===== src/rtl/dig_ctrl_pkg.sv =====
// Shared types for the digital control code sequencer.
package dig_ctrl_pkg;

    typedef enum logic [1:0] {
        MODE_FREE     = 2'd0,
        MODE_SINGLE   = 2'd1,
        MODE_TRIANGLE = 2'd2,
        MODE_HOLD     = 2'd3
    } mode_t;

    typedef enum logic [1:0] {
        ST_IDLE = 2'd0,
        ST_RUN  = 2'd1,
        ST_DONE = 2'd2
    } state_t;

endpackage


===== src/rtl/reset_sync.sv =====
// Active-high reset synchroniser: asserts asynchronously, releases after two clock edges.
module reset_sync (
    input  logic clk,
    input  logic rst_in,
    output logic rst_out
);

    logic [1:0] sync_d, sync_q;

    always_comb begin
        sync_d = {sync_q[0], 1'b0};
    end

    always_ff @(posedge clk or posedge rst_in) begin
        if (rst_in) begin
            sync_q <= 2'b11;
        end else begin
            sync_q <= sync_d;
        end
    end

    assign rst_out = sync_q[1];

endmodule


===== src/rtl/dig_ctrl_sweep.sv =====
// Code sequencer for analog trim/DAC inputs: free-run, single sweep, triangle and hold modes
// with per-code dwell, change strobe and done flag.
module dig_ctrl_sweep
    import dig_ctrl_pkg::*;
#(
    parameter int unsigned WIDTH   = 5,
    parameter int unsigned DWELL_W = 8
) (
    input  logic               clk,
    input  logic               reset,
    input  logic               start,
    input  logic               en,
    input  logic [1:0]         mode,
    input  logic [WIDTH-1:0]   start_code,
    input  logic [WIDTH-1:0]   stop_code,
    input  logic [WIDTH-1:0]   step,
    input  logic [DWELL_W-1:0] dwell,
    output logic [WIDTH-1:0]   b,
    output logic               code_stb,
    output logic               done
);

    logic rst_s;

    reset_sync u_reset_sync (
        .clk     (clk),
        .rst_in  (reset),
        .rst_out (rst_s)
    );

    state_t               state_d, state_q;
    mode_t                mode_d, mode_q;
    logic [WIDTH-1:0]     b_d, b_q;
    logic [WIDTH-1:0]     first_d, first_q;
    logic [WIDTH-1:0]     last_d, last_q;
    logic [WIDTH-1:0]     step_d, step_q;
    logic [DWELL_W-1:0]   dwell_d, dwell_q;
    logic [DWELL_W-1:0]   cnt_d, cnt_q;
    logic                 up_d, up_q;
    logic                 fwd_d, fwd_q;
    logic                 stb_d, stb_q;
    logic                 done_d, done_q;
    logic                 tri_fwd;

    // One step from cur toward target, clamped so the target is never passed.
    function automatic logic [WIDTH-1:0] step_toward(input logic [WIDTH-1:0] cur,
                                                     input logic [WIDTH-1:0] stp,
                                                     input logic             up,
                                                     input logic [WIDTH-1:0] target);
        logic [WIDTH:0]   sum;
        logic [WIDTH-1:0] res;
        if (up) begin
            sum = {1'b0, cur} + {1'b0, stp};
            res = (sum >= {1'b0, target}) ? target : sum[WIDTH-1:0];
        end else begin
            sum = {1'b0, cur} - {1'b0, stp};
            res = (sum[WIDTH] || sum <= {1'b0, target}) ? target : sum[WIDTH-1:0];
        end
        return res;
    endfunction

    always_comb begin
        state_d = state_q;
        mode_d  = mode_q;
        b_d     = b_q;
        first_d = first_q;
        last_d  = last_q;
        step_d  = step_q;
        dwell_d = dwell_q;
        cnt_d   = cnt_q;
        up_d    = up_q;
        fwd_d   = fwd_q;
        stb_d   = 1'b0;
        done_d  = done_q;
        tri_fwd = fwd_q;

        if (start) begin
            state_d = ST_RUN;
            mode_d  = mode_t'(mode);
            b_d     = start_code;
            first_d = start_code;
            last_d  = stop_code;
            step_d  = (step == '0) ? WIDTH'(1) : step;
            dwell_d = dwell;
            cnt_d   = '0;
            up_d    = (start_code <= stop_code);
            fwd_d   = 1'b1;
            stb_d   = 1'b1;
            done_d  = 1'b0;
        end else if (state_q == ST_RUN && en) begin
            if (cnt_q != dwell_q) begin
                cnt_d = cnt_q + DWELL_W'(1);
            end else begin
                cnt_d = '0;
                case (mode_q)
                    MODE_FREE: b_d = b_q + step_q;
                    MODE_SINGLE: begin
                        if (b_q == last_q) begin
                            state_d = ST_DONE;
                            done_d  = 1'b1;
                        end else begin
                            b_d = step_toward(b_q, step_q, up_q, last_q);
                        end
                    end
                    MODE_TRIANGLE: begin
                        // Turn around at whichever end the current leg is heading for.
                        if (b_q == (fwd_q ? last_q : first_q)) begin
                            tri_fwd = ~fwd_q;
                        end
                        fwd_d = tri_fwd;
                        b_d   = step_toward(b_q, step_q, tri_fwd ? up_q : ~up_q,
                                            tri_fwd ? last_q : first_q);
                    end
                    default: ;
                endcase
                stb_d = (b_d != b_q);
            end
        end
    end

    always_ff @(posedge clk or posedge rst_s) begin
        if (rst_s) begin
            state_q <= ST_IDLE;
            mode_q  <= MODE_FREE;
            b_q     <= '0;
            first_q <= '0;
            last_q  <= '0;
            step_q  <= '0;
            dwell_q <= '0;
            cnt_q   <= '0;
            up_q    <= 1'b1;
            fwd_q   <= 1'b1;
            stb_q   <= 1'b0;
            done_q  <= 1'b0;
        end else begin
            state_q <= state_d;
            mode_q  <= mode_d;
            b_q     <= b_d;
            first_q <= first_d;
            last_q  <= last_d;
            step_q  <= step_d;
            dwell_q <= dwell_d;
            cnt_q   <= cnt_d;
            up_q    <= up_d;
            fwd_q   <= fwd_d;
            stb_q   <= stb_d;
            done_q  <= done_d;
        end
    end

    assign b        = b_q;
    assign code_stb = stb_q;
    assign done     = done_q;

endmodule


===== config.mk =====
export PLATFORM = asap7
export DESIGN_NAME = dig_ctrl_sweep
export DESIGN_NICKNAME = d
export VERILOG_FILES = /design/src/rtl/dig_ctrl_pkg.sv /design/src/rtl/reset_sync.sv /design/src/rtl/dig_ctrl_sweep.sv
export SDC_FILE = /design/constraint.sdc
export NUM_CORES = 1
export LEC_CHECK = 0
export BUFFER_PORTS_ARGS = -buffer_cell BUFx2_ASAP7_75t_R
export CORE_ASPECT_RATIO = 1.75
export CORE_MARGIN = 1
export CORE_UTILIZATION = 50
export CORNER = WC
export DETAILED_ROUTE_END_ITERATION = 6
export PLACE_DENSITY_LB_ADDON = 0.1
export SLEW_MARGIN = 20
export SYNTH_ARGS = -nofsm -noshare
export SYNTH_HDL_FRONTEND = slang
export SYNTH_SLANG_ARGS = --single-unit

===== constraint.sdc =====
# times in ps, capacitances in fF
create_clock -name clk -period 1170 [get_ports clk]
set_input_delay 117 -clock clk [delete_from_list [all_inputs] [get_ports clk]]
set_output_delay 117 -clock clk [all_outputs]
set_load 1 [all_outputs]

==> results of run 1 <==
==> per-layer routing <==
layer / global-route usage / wire, um
M7: 0 / 0
M6: 0 / 0
M5: 0.0632 / 132
M4: 0.0130 / 96
M3: 0.262 / 913
M2: 0.179 / 431
==> worst paths after layout <==
check | endpoint | slack, ps | depth (start not counted)
setup / recovery | code_stb$_DFF_PP0_ | 80 | 16
setup reg to reg | code_stb$_DFF_PP0_ | 80 | 16
max in group asynchronous | fwd_q$_DFFE_PP1P_ | 815 | 1
min in group clk | dwell_q[7]$_DFFE_PP0P_ | 62 | 2
hold / removal | u_reset_sync.sync_q[1]$_DFF_PP1_ | 27 | 2
hold reg to reg | u_reset_sync.sync_q[1]$_DFF_PP1_ | 68 | 1
==> registers in the layout, indices dropped and copies added (netlist names) <==
register             cells
dwell_q                  8
cnt_q                    8
up_q                     1
code_stb                 1
mode_q                   2
first_q                  5
u_reset_sync.sync_q      2
last_q                   5
state_q                  2
b                        5
step_q                   5
fwd_q                    1
==> worst max-delay path: cells and delay by family, from the launching register on <==
family | cells | cell delay, ps
AND/OR/NAND/NOR | 6 | 316
buffers and inverters | 2 | 127
AO/OA/AOI/OAI | 4 | 207
flip-flops | 1 | 118
adder cells (fa/ha/maj) | 4 | 297
==> power groups by stage <==
| stage | sequential [mW] | combinational (mW) | clock, mW |
|---|---|---|---|
| 2_1_floorplan | 0.0347 | 0.0688 | 0 |
| 3_3_place_gp | 0.0362 | 0.0770 | 0 |
| 3_5_place_dp | 0.0362 | 0.0783 | 0 |
| 4_1_cts | 0.0353 | 0.0786 | 0.0204 |
| 5_1_grt | 0.0355 | 0.0824 | 0.0211 |
| 6_report | 0.0354 | 0.0796 | 0.0199 |
==> Yosys cell counts (all sizes together) <==
cell type | count | area, um2
NAND2 | 52 | 4.55
DFFASRHQN | 45 | 17.1
INV | 45 | 2.00
OA21 | 42 | 4.29
AO21 | 27 | 2.38
BUF | 26 | 2.36
XNOR2 | 20 | 3.21
AND2 | 19 | 1.66
AND3 | 19 | 1.66
OR3 | 15 | 1.33
AO221 | 13 | 1.90
NOR2 | 11 | 0.962
OA31 | 11 | 2.41
AO32 | 10 | 1.17
OAI21 | 10 | 1.17
MAJ | 9 | 1.18
OR2 | 9 | 0.787
OR4 | 9 | 0.919
AO22 | 8 | 1.05
AOI211 | 8 | 1.40
XOR2 | 8 | 1.30
AOI21 | 7 | 0.816
OA211 | 7 | 0.816
AND4 | 6 | 0.627
FA | 6 | 1.22
AOI22 | 5 | 0.729
AND5 | 3 | 0.350
NAND3 | 3 | 0.481
OAI22 | 3 | 0.437
AO211 | 2 | 0.467
AOI221 | 2 | 0.408
NOR3 | 2 | 0.321
OR5 | 2 | 0.233
AO222 | 1 | 0.175
AO31 | 1 | 0.233
AO33 | 1 | 0.146
OA221 | 1 | 0.233
OA222 | 1 | 0.175
OA22 | 1 | 0.146
TIEHI | 1 | 0.0437
TIELO | 1 | 0.0437
==> logic make-up (layout without fill, tap and decap cells) <==
| kind of cell | Yosys count | in the layout | share of synthesized area |
|---|---|---|---|
| compound gates | 161 | 161 | 0.327 |
| xor+xnor | 28 | 28 | 0.0717 |
| fa+ha+maj | 15 | 15 | 0.0383 |
| buf+inv | 71 | 101 | 0.0694 |
| flops | 45 | 45 | 0.272 |
| other cells | 2 | 46 | 0.00139 |
| simple gates | 150 | 150 | 0.221 |
==> metrics by stage <==
stage	setup slack, ps	hold WS (ps)	std cells	area, um2
global placement	99.5	69.2	644	68.9
global route	60.0	23.5	654	69.9
CTS	94.2	25.7	654	69.9
floorplan	147	67.2	516	64.7
detailed placement	99.5	69.3	647	69.1
finish	80.3	27.2	654	69.9
==> layout by cell type (no fill, tap or decap), drive strengths merged, types with 5 or more instances in the layout <==
cell type,instances
AND2,19
AND3,19
AND4,6
AO21,27
AO22,8
AO221,13
AO32,10
AOI21,7
AOI211,8
AOI22,5
BUF,55
DFFASRHQN,45
FA,6
INV,46
MAJ,9
NAND2,52
NOR2,11
OA21,42
OA211,7
OA31,11
OAI21,10
OR2,9
OR3,15
OR4,9
TIEHI,45
XNOR2,20
XOR2,8
==> area by class of cell <==
| type | instances | area, um2 | share of cell area |
|---|---|---|---|
| multi-input combinational | 354 | 41.3 | 0.591 |
| sequential | 45 | 17.1 | 0.244 |
| timing repair buffer | 49 | 3.57 | 0.0511 |
| tap | 108 | 3.15 | 0.0451 |
| inverter | 45 | 2.01 | 0.0288 |
| tie | 46 | 2.01 | 0.0288 |
| clock buffer | 6 | 0.685 | 0.00980 |
| clock inverter | 1 | 0.0875 | 0.00125 |
==> results.cfg, run 1 <==
[floorplanning]
initial_utilization = 0.512
rows = 54
die-area_um2 = 176
die_h_um = 16.8
die_w_um = 10.5
coreArea_um2 = 123
pin_count = 36

[pwr]
power_frac_comb = 0.590
total_power_mw = 0.135
power_frac_seq = 0.262
intPower_mw = 0.0764
powerDensity_nw_per_um2 = 1930
power.switching_mw = 0.0579
p_sw_frac = 0.429
max-vdd-ir-drop_v = 0.000703
leakagePower_nw = 603
p_clk_frac = 0.147

[sta]
worst_pin_slew_ps = 220
min_period_ps = 1090
max_slew_margin = 0.312
final-max-slew-violation-count = 0
skew_ps = 8.18
finalHoldViolations = 0
finalCritPeriodShare = 0.931
final-setup-viol-count = 0
tns_ps = 0
rsz0062_at_grt = false
fmax_ghz = 0.918

[placement]
portBuffers = 35
gp_congestion = 0.632
dp_hpwl_mm = 1.30

[logic_synthesis]
synth_seq_area_share = 0.272
syn_inst = 472
avgSynthCellArea_um2 = 0.133
synth_cell_type_count = 49
yosys_warnings = 1
synthesis.area_um2 = 62.8
synth_seq_cells = 45

[clock_network]
cts_tree = done
ctsHoldBuffers = 0
root_buffer = BUFx4
h-tree-depth = 2
insertion_delay_ps = 84
cts_resized = 0
cts.sinks = 45
clk_pin_slew_ps = 38
cts.path.max_buffers = 2
cts_buffers = 5
cts_setup_buffers = 0

[finish]
diodes = 0
post-route-util = 0.569
nets = 581
drive_above_1_share = 0.355
n_fill_cell = 697
syn_to_final_growth_pct = 11.3

[worst_setup_path]
critPathArrivalTime_ps = 1148
path_cells = INVx1 > NOR2x1 > MAJx2 > MAJx2 > FAx1 > FAx1 > INVx1 > OR4x1 > OA221x2 > AND5x1 > AO21x2 > OR4x1 > OA211x2 > OR4x1 > NAND2x1 > OA31x2
crit_top_cell = OR4x1
max_stage_delay_ps = 157
rr_startpoint = b[0]$_DFFE_PP0P_
setup.worst_path.class = reg2reg
cp.required_ps = 1228
crit_path_end_kind = flip-flop
startpoint_type = flip-flop
crit_start = b[0]$_DFFE_PP0P_
path_max_fanout = 7
cpMaxStageDelayCell = FAx1

[grt]
grt_pass1_vias = 4557
grt.total_usage = 0.108
grt_overflow = 0
grt_max_degree = 31
grt_pass1_wl_mm = 2.35

[run_status]
status = finished, final reports clean

[detailed_routing]
drt_iter0_markers = 147
vias = 4902
wire_per_inst_um = 2.41
first_pass_iters = 4
drt-total-wl_mm = 1.57
viasPerCell = 7.50
drc = 0
drtAntennaViolNets = 0

[worst_hold_path]
min_path_type = in2async

[job]
maxCapViolations = 0
No activity file was read; power rests on OpenSTA's default activity.
==> inputs of run 2 (changes only) <==
CORE_UTILIZATION = 55   (was 50)
RECOVER_POWER = 100   (was unset)
==> results.cfg, run 2 (synthesis results as in run 1) <==
[run_status]
status = finished, final reports clean

[finish]
top_regs = cnt_q x8, dwell_q x8
stdcell_area_um2 = 69.5
drive_above_1_share = 0.344
n_fill_cell = 646
final_common_cell = NAND2x1
nets = 578
layout_common_cells = NAND2x1, BUFx2, INVx1, DFFASRHQNx1, TIEHIx1
diodes = 0
layout.cells.non_filler = 648
syn_to_final_growth_pct = 10.7
seq_area_um2 = 17.1
multiInputGateArea_um2 = 41.3

[clock_network]
cts.sinks = 45
cts.path.max_buffers = 2
ctsHoldBuffers = 0
cts_setup_buffers = 0
insertion_delay_ps = 82
cts_tree = done
cts_resized = 0
h-tree-depth = 2
root_buffer = BUFx4
clk_pin_slew_ps = 37
cts_buffers = 5

[pwr]
p_sw_frac = 0.425
power_frac_comb = 0.584
leakagePower_nw = 599
total_power_mw = 0.134
power_frac_seq = 0.266
powerDensity_nw_per_um2 = 1930
power.switching_mw = 0.0570
p_clk_frac = 0.150
max-vdd-ir-drop_v = 0.000554
intPower_mw = 0.0764

[floorplanning]
die_h_um = 16.1
rows = 52
initial_utilization = 0.556
die_w_um = 10.1
die-area_um2 = 163
pin_count = 36
coreArea_um2 = 113

[worst_setup_path]
crit_path_end_kind = flip-flop
cp.required_ps = 1226
critPathArrivalTime_ps = 1104
startpoint_type = flip-flop
path_max_fanout = 7
reg2reg_slack_ps = 122
setup.worst_path.class = reg2reg

[detailed_routing]
drt-total-wl_mm = 1.52
drt_iter0_markers = 171
first_pass_iters = 4
viasPerCell = 7.70
vias = 4987
drc = 0
drtAntennaViolNets = 0
wire_per_inst_um = 2.35

[sta]
final-max-slew-violation-count = 0
min_period_ps = 1048
final-setup-viol-count = 0
fmax_ghz = 0.954
finalCritPeriodShare = 0.896
skew_ps = 5.53
finalHoldViolations = 0
worst_pin_slew_ps = 281
max_slew_margin = 0.121
rsz0062_at_grt = false
tns_ps = 0

[grt]
grt.total_usage = 0.114
grt_max_degree = 42
grt_pass1_wl_mm = 2.32
grt_pass1_vias = 4613
grt_overflow = 0

[placement]
portBuffers = 35
place_area_um2 = 68.8
dp_hpwl_mm = 1.25
dp_cells = 640
gp_congestion = 0.681

[job]
maxCapViolations = 0

[worst_hold_path]
min_path_type = in2async
-- run 2: cell count changes in the layout (fill, tap and decap cells not counted), sizes merged --
cell | previous run | this run
BUF | 55 | 53
-- run 2: path summary, 6_finish.rpt --
check	start	end	cells past startpoint
setup reg to reg	step_q[0]$_DFFE_PP0P_	code_stb$_DFF_PP0_	15
hold reg to reg	u_reset_sync.sync_q[1]$_DFF_PP1_	step_q[2]$_DFFE_PP0P_	0
max in group asynchronous	u_reset_sync.sync_q[1]$_DFF_PP1_	fwd_q$_DFFE_PP1P_	1
hold / removal	reset	u_reset_sync.sync_q[0]$_DFF_PP1_	2
min in group clk	dwell[0]	dwell_q[0]$_DFFE_PP0P_	2
setup / recovery	step_q[0]$_DFFE_PP0P_	code_stb$_DFF_PP0_	15
-- run 2: final cells by class --
| cell class | count | area share |
|---|---|---|
| multi-input combinational | 354 | 0.594 |
| tie | 46 | 0.0289 |
| clock inverter | 1 | 0.00105 |
| clock buffer | 7 | 0.0109 |
| tap | 104 | 0.0436 |
| sequential | 45 | 0.245 |
| timing repair buffer | 46 | 0.0482 |
| inverter | 45 | 0.0283 |
-- run 2: critical path, cell delays in order (launching register included) --
cell and delay, ps:
DFFASRHQNx1 120, NOR2x1 54, MAJx2 53, MAJx2 45, FAx1 43, FAx1 162, INVx1 65, OR4x1 70
OA221x2 44, AND5x1 49, AO21x1 64, OR4x1 63, OA211x2 62, OR4x1 64, NAND2x1 21, OA31x2 41
-- run 2: per-stage QoR --
stage	hold WS (ps)	setup slack [ps]	util
final	29.7	122	0.616
after detailed placement	51.9	147	0.609
after global placement	50.1	160	0.609
after global routing	25.9	97.5	0.616
after floorplan	67.2	147	-
after CTS	27.7	141	0.617
-- run 2: power by group through the flow --
| stage | Sequential, mW | Combinational, mW | Clock, mW |
|---|---|---|---|
| 2_1_floorplan | 0.0347 | 0.0688 | 0 |
| 3_3_place_gp | 0.0364 | 0.0765 | 0 |
| 3_5_place_dp | 0.0364 | 0.0771 | 0 |
| 4_1_cts | 0.0356 | 0.0774 | 0.0205 |
| 5_1_grt | 0.0359 | 0.0808 | 0.0213 |
| 6_report | 0.0357 | 0.0783 | 0.0201 |
-- run 2: layer usage --
| metal | track usage | wire length [um] | vias up | part of all wire |
|---|---|---|---|---|
| M4 | 0.0163 | 109 | 89 | 0.072 |
| M1 | - | - | 1785 | - |
| M3 | 0.271 | 863 | 365 | 0.57 |
| M6 | 0 | 0 | 0 | 0 |
| M7 | 0 | 0 | - | 0 |
| M5 | 0.0648 | 129 | 0 | 0.085 |
| M2 | 0.196 | 419 | 2748 | 0.28 |
==> inputs of run 3 (changes only) <==
GPL_TIMING_DRIVEN = 0   (was unset)
==> results.cfg, run 3 (synthesis results as in run 1) <==
[finish]
syn_to_final_growth_pct = 13.4
diodes = 0
multiInputGateArea_um2 = 41.3
n_fill_cell = 663
drive_above_1_share = 0.369
layout_common_cells = BUFx2, NAND2x1, INVx1, DFFASRHQNx1, TIEHIx1
nets = 599
seq_area_um2 = 17.1
post-route-util = 0.631
final_common_cell = BUFx2
layout.cells.non_filler = 668
stdcell_area_um2 = 71.3
top_regs = cnt_q x8, dwell_q x8

[placement]
dp_hpwl_mm = 1.27
place_area_um2 = 71.0
dp_cells = 661
portBuffers = 34
gp_congestion = 0.636
post-place-ws_ps = 41.0

[clock_network]
cts_buffers = 5
h-tree-depth = 2
root_buffer = BUFx4
cts_resized = 0
cts_setup_buffers = 0
clk_pin_slew_ps = 35
insertion_delay_ps = 81
cts_tree = done
cts.path.max_buffers = 2
cts.sinks = 45
ctsHoldBuffers = 0

[sta]
skew_ps = 5.25
min_period_ps = 1151
worst_slack_ps = 19.5
fmax_ghz = 0.869
finalHoldViolations = 0
finalCritPeriodShare = 0.983
rsz0062_at_grt = false
final-setup-viol-count = 0
max_slew_margin = 0.324
final-max-slew-violation-count = 0
worst_pin_slew_ps = 216
tns_ps = 0
whs_ps = 31.2

[floorplanning]
die_h_um = 16.1
initial_utilization = 0.556
rows = 52
die-area_um2 = 163
pin_count = 36
coreArea_um2 = 113
die_w_um = 10.1

[pwr]
total_power_mw = 0.136
max-vdd-ir-drop_v = 0.000624
powerDensity_nw_per_um2 = 1900
leakagePower_nw = 627

[detailed_routing]
drc = 0
wl_m2_um = 424
viasPerCell = 7.36
vias = 4914
drt_iter0_markers = 131
wire_per_inst_um = 2.26
drt-total-wl_mm = 1.51
drtAntennaViolNets = 0
wl_m3_um = 920
first_pass_iters = 4
m4_length_um = 87

[worst_setup_path]
critPathArrivalTime_ps = 1205
startpoint_type = flip-flop
worstReg2RegEnd = code_stb$_DFF_PP0_
cp.required_ps = 1224
path_max_fanout = 9
r2r_cells = 17
crit_path_end_kind = flip-flop
rr_startpoint = b[0]$_DFFE_PP0P_
setup.worst_path.class = reg2reg
reg2reg_slack_ps = 19

[grt]
grt_max_degree = 13
grt.total_usage = 0.114
grt_pass1_vias = 4616
grt_pass1_wl_mm = 2.30
grt_overflow = 0

[job]
maxCapViolations = 0

[worst_hold_path]
min_path_type = in2async

[run_status]
status = finished, final reports clean
## run 3: changes by cell type in the layout (fill, tap and decap cells not counted)
cell and delta:
INVx3 -1, BUFx2 +16, BUFx3 +2, AO21x1 -1, AO21x2 +1, BUFx6f +3
## run 3: layout make-up
cell class                 count  share of cell area
inverter                      45              0.0276
multi-input combinational    354               0.580
tie                           46              0.0282
sequential                    45               0.239
buffer                        26              0.0301
timing repair buffer          41              0.0419
tap                          104              0.0426
clock buffer                   7              0.0106
## run 3: where the power goes
group / total (mW) / leakage, nW / switching, mW / internal (mW)
sequential: 0.0339 / 111 / 0.00290 / 0.0309
clock: 0.0192 / 12.5 / 0.0102 / 0.00894
combinational: 0.0825 / 504 / 0.0441 / 0.0379
total: 0.136 / 627 / 0.0572 / 0.0778
## run 3: worst max-delay path, cell delays in order (launching register included)
cell         delay (ps)
DFFASRHQNx1          89
BUFx3                49
INVx1                55
NOR2x1               52
MAJx2                53
MAJx2                46
FAx1                 44
FAx1                172
INVx1                73
OR4x1                72
OA221x2              47
AND5x1               52
AO21x2               61
OR4x1                61
OA211x2              64
OR4x1                64
NAND2x1              20
OA31x2               44
## run 3: layer usage
metal	part of all wire	global-route usage
M5	0.052	0.0432
M6	0	0
M3	0.61	0.294
M4	0.058	0.0142
M7	0	0
M2	0.28	0.187
## run 3: worst max-delay path by stage
| stage | startpoint | endpoint | slack, ps | cells after the start |
|---|---|---|---|---|
| 4_1_cts | b[0]$_DFFE_PP0P_ | code_stb$_DFF_PP0_ | 37 | 17 |
| 3_5_place_dp | b[0]$_DFFE_PP0P_ | code_stb$_DFF_PP0_ | 41 | 17 |
| 5_1_grt | b[0]$_DFFE_PP0P_ | code_stb$_DFF_PP0_ | 7 | 17 |
| 6_report | b[0]$_DFFE_PP0P_ | code_stb$_DFF_PP0_ | 19 | 17 |
| 3_3_place_gp | b[0]$_DFFE_PP0P_ | code_stb$_DFF_PP0_ | 42 | 17 |
| 2_1_floorplan | b[0]$_DFFE_PP0P_ | code_stb$_DFF_PP0_ | 147 | 17 |
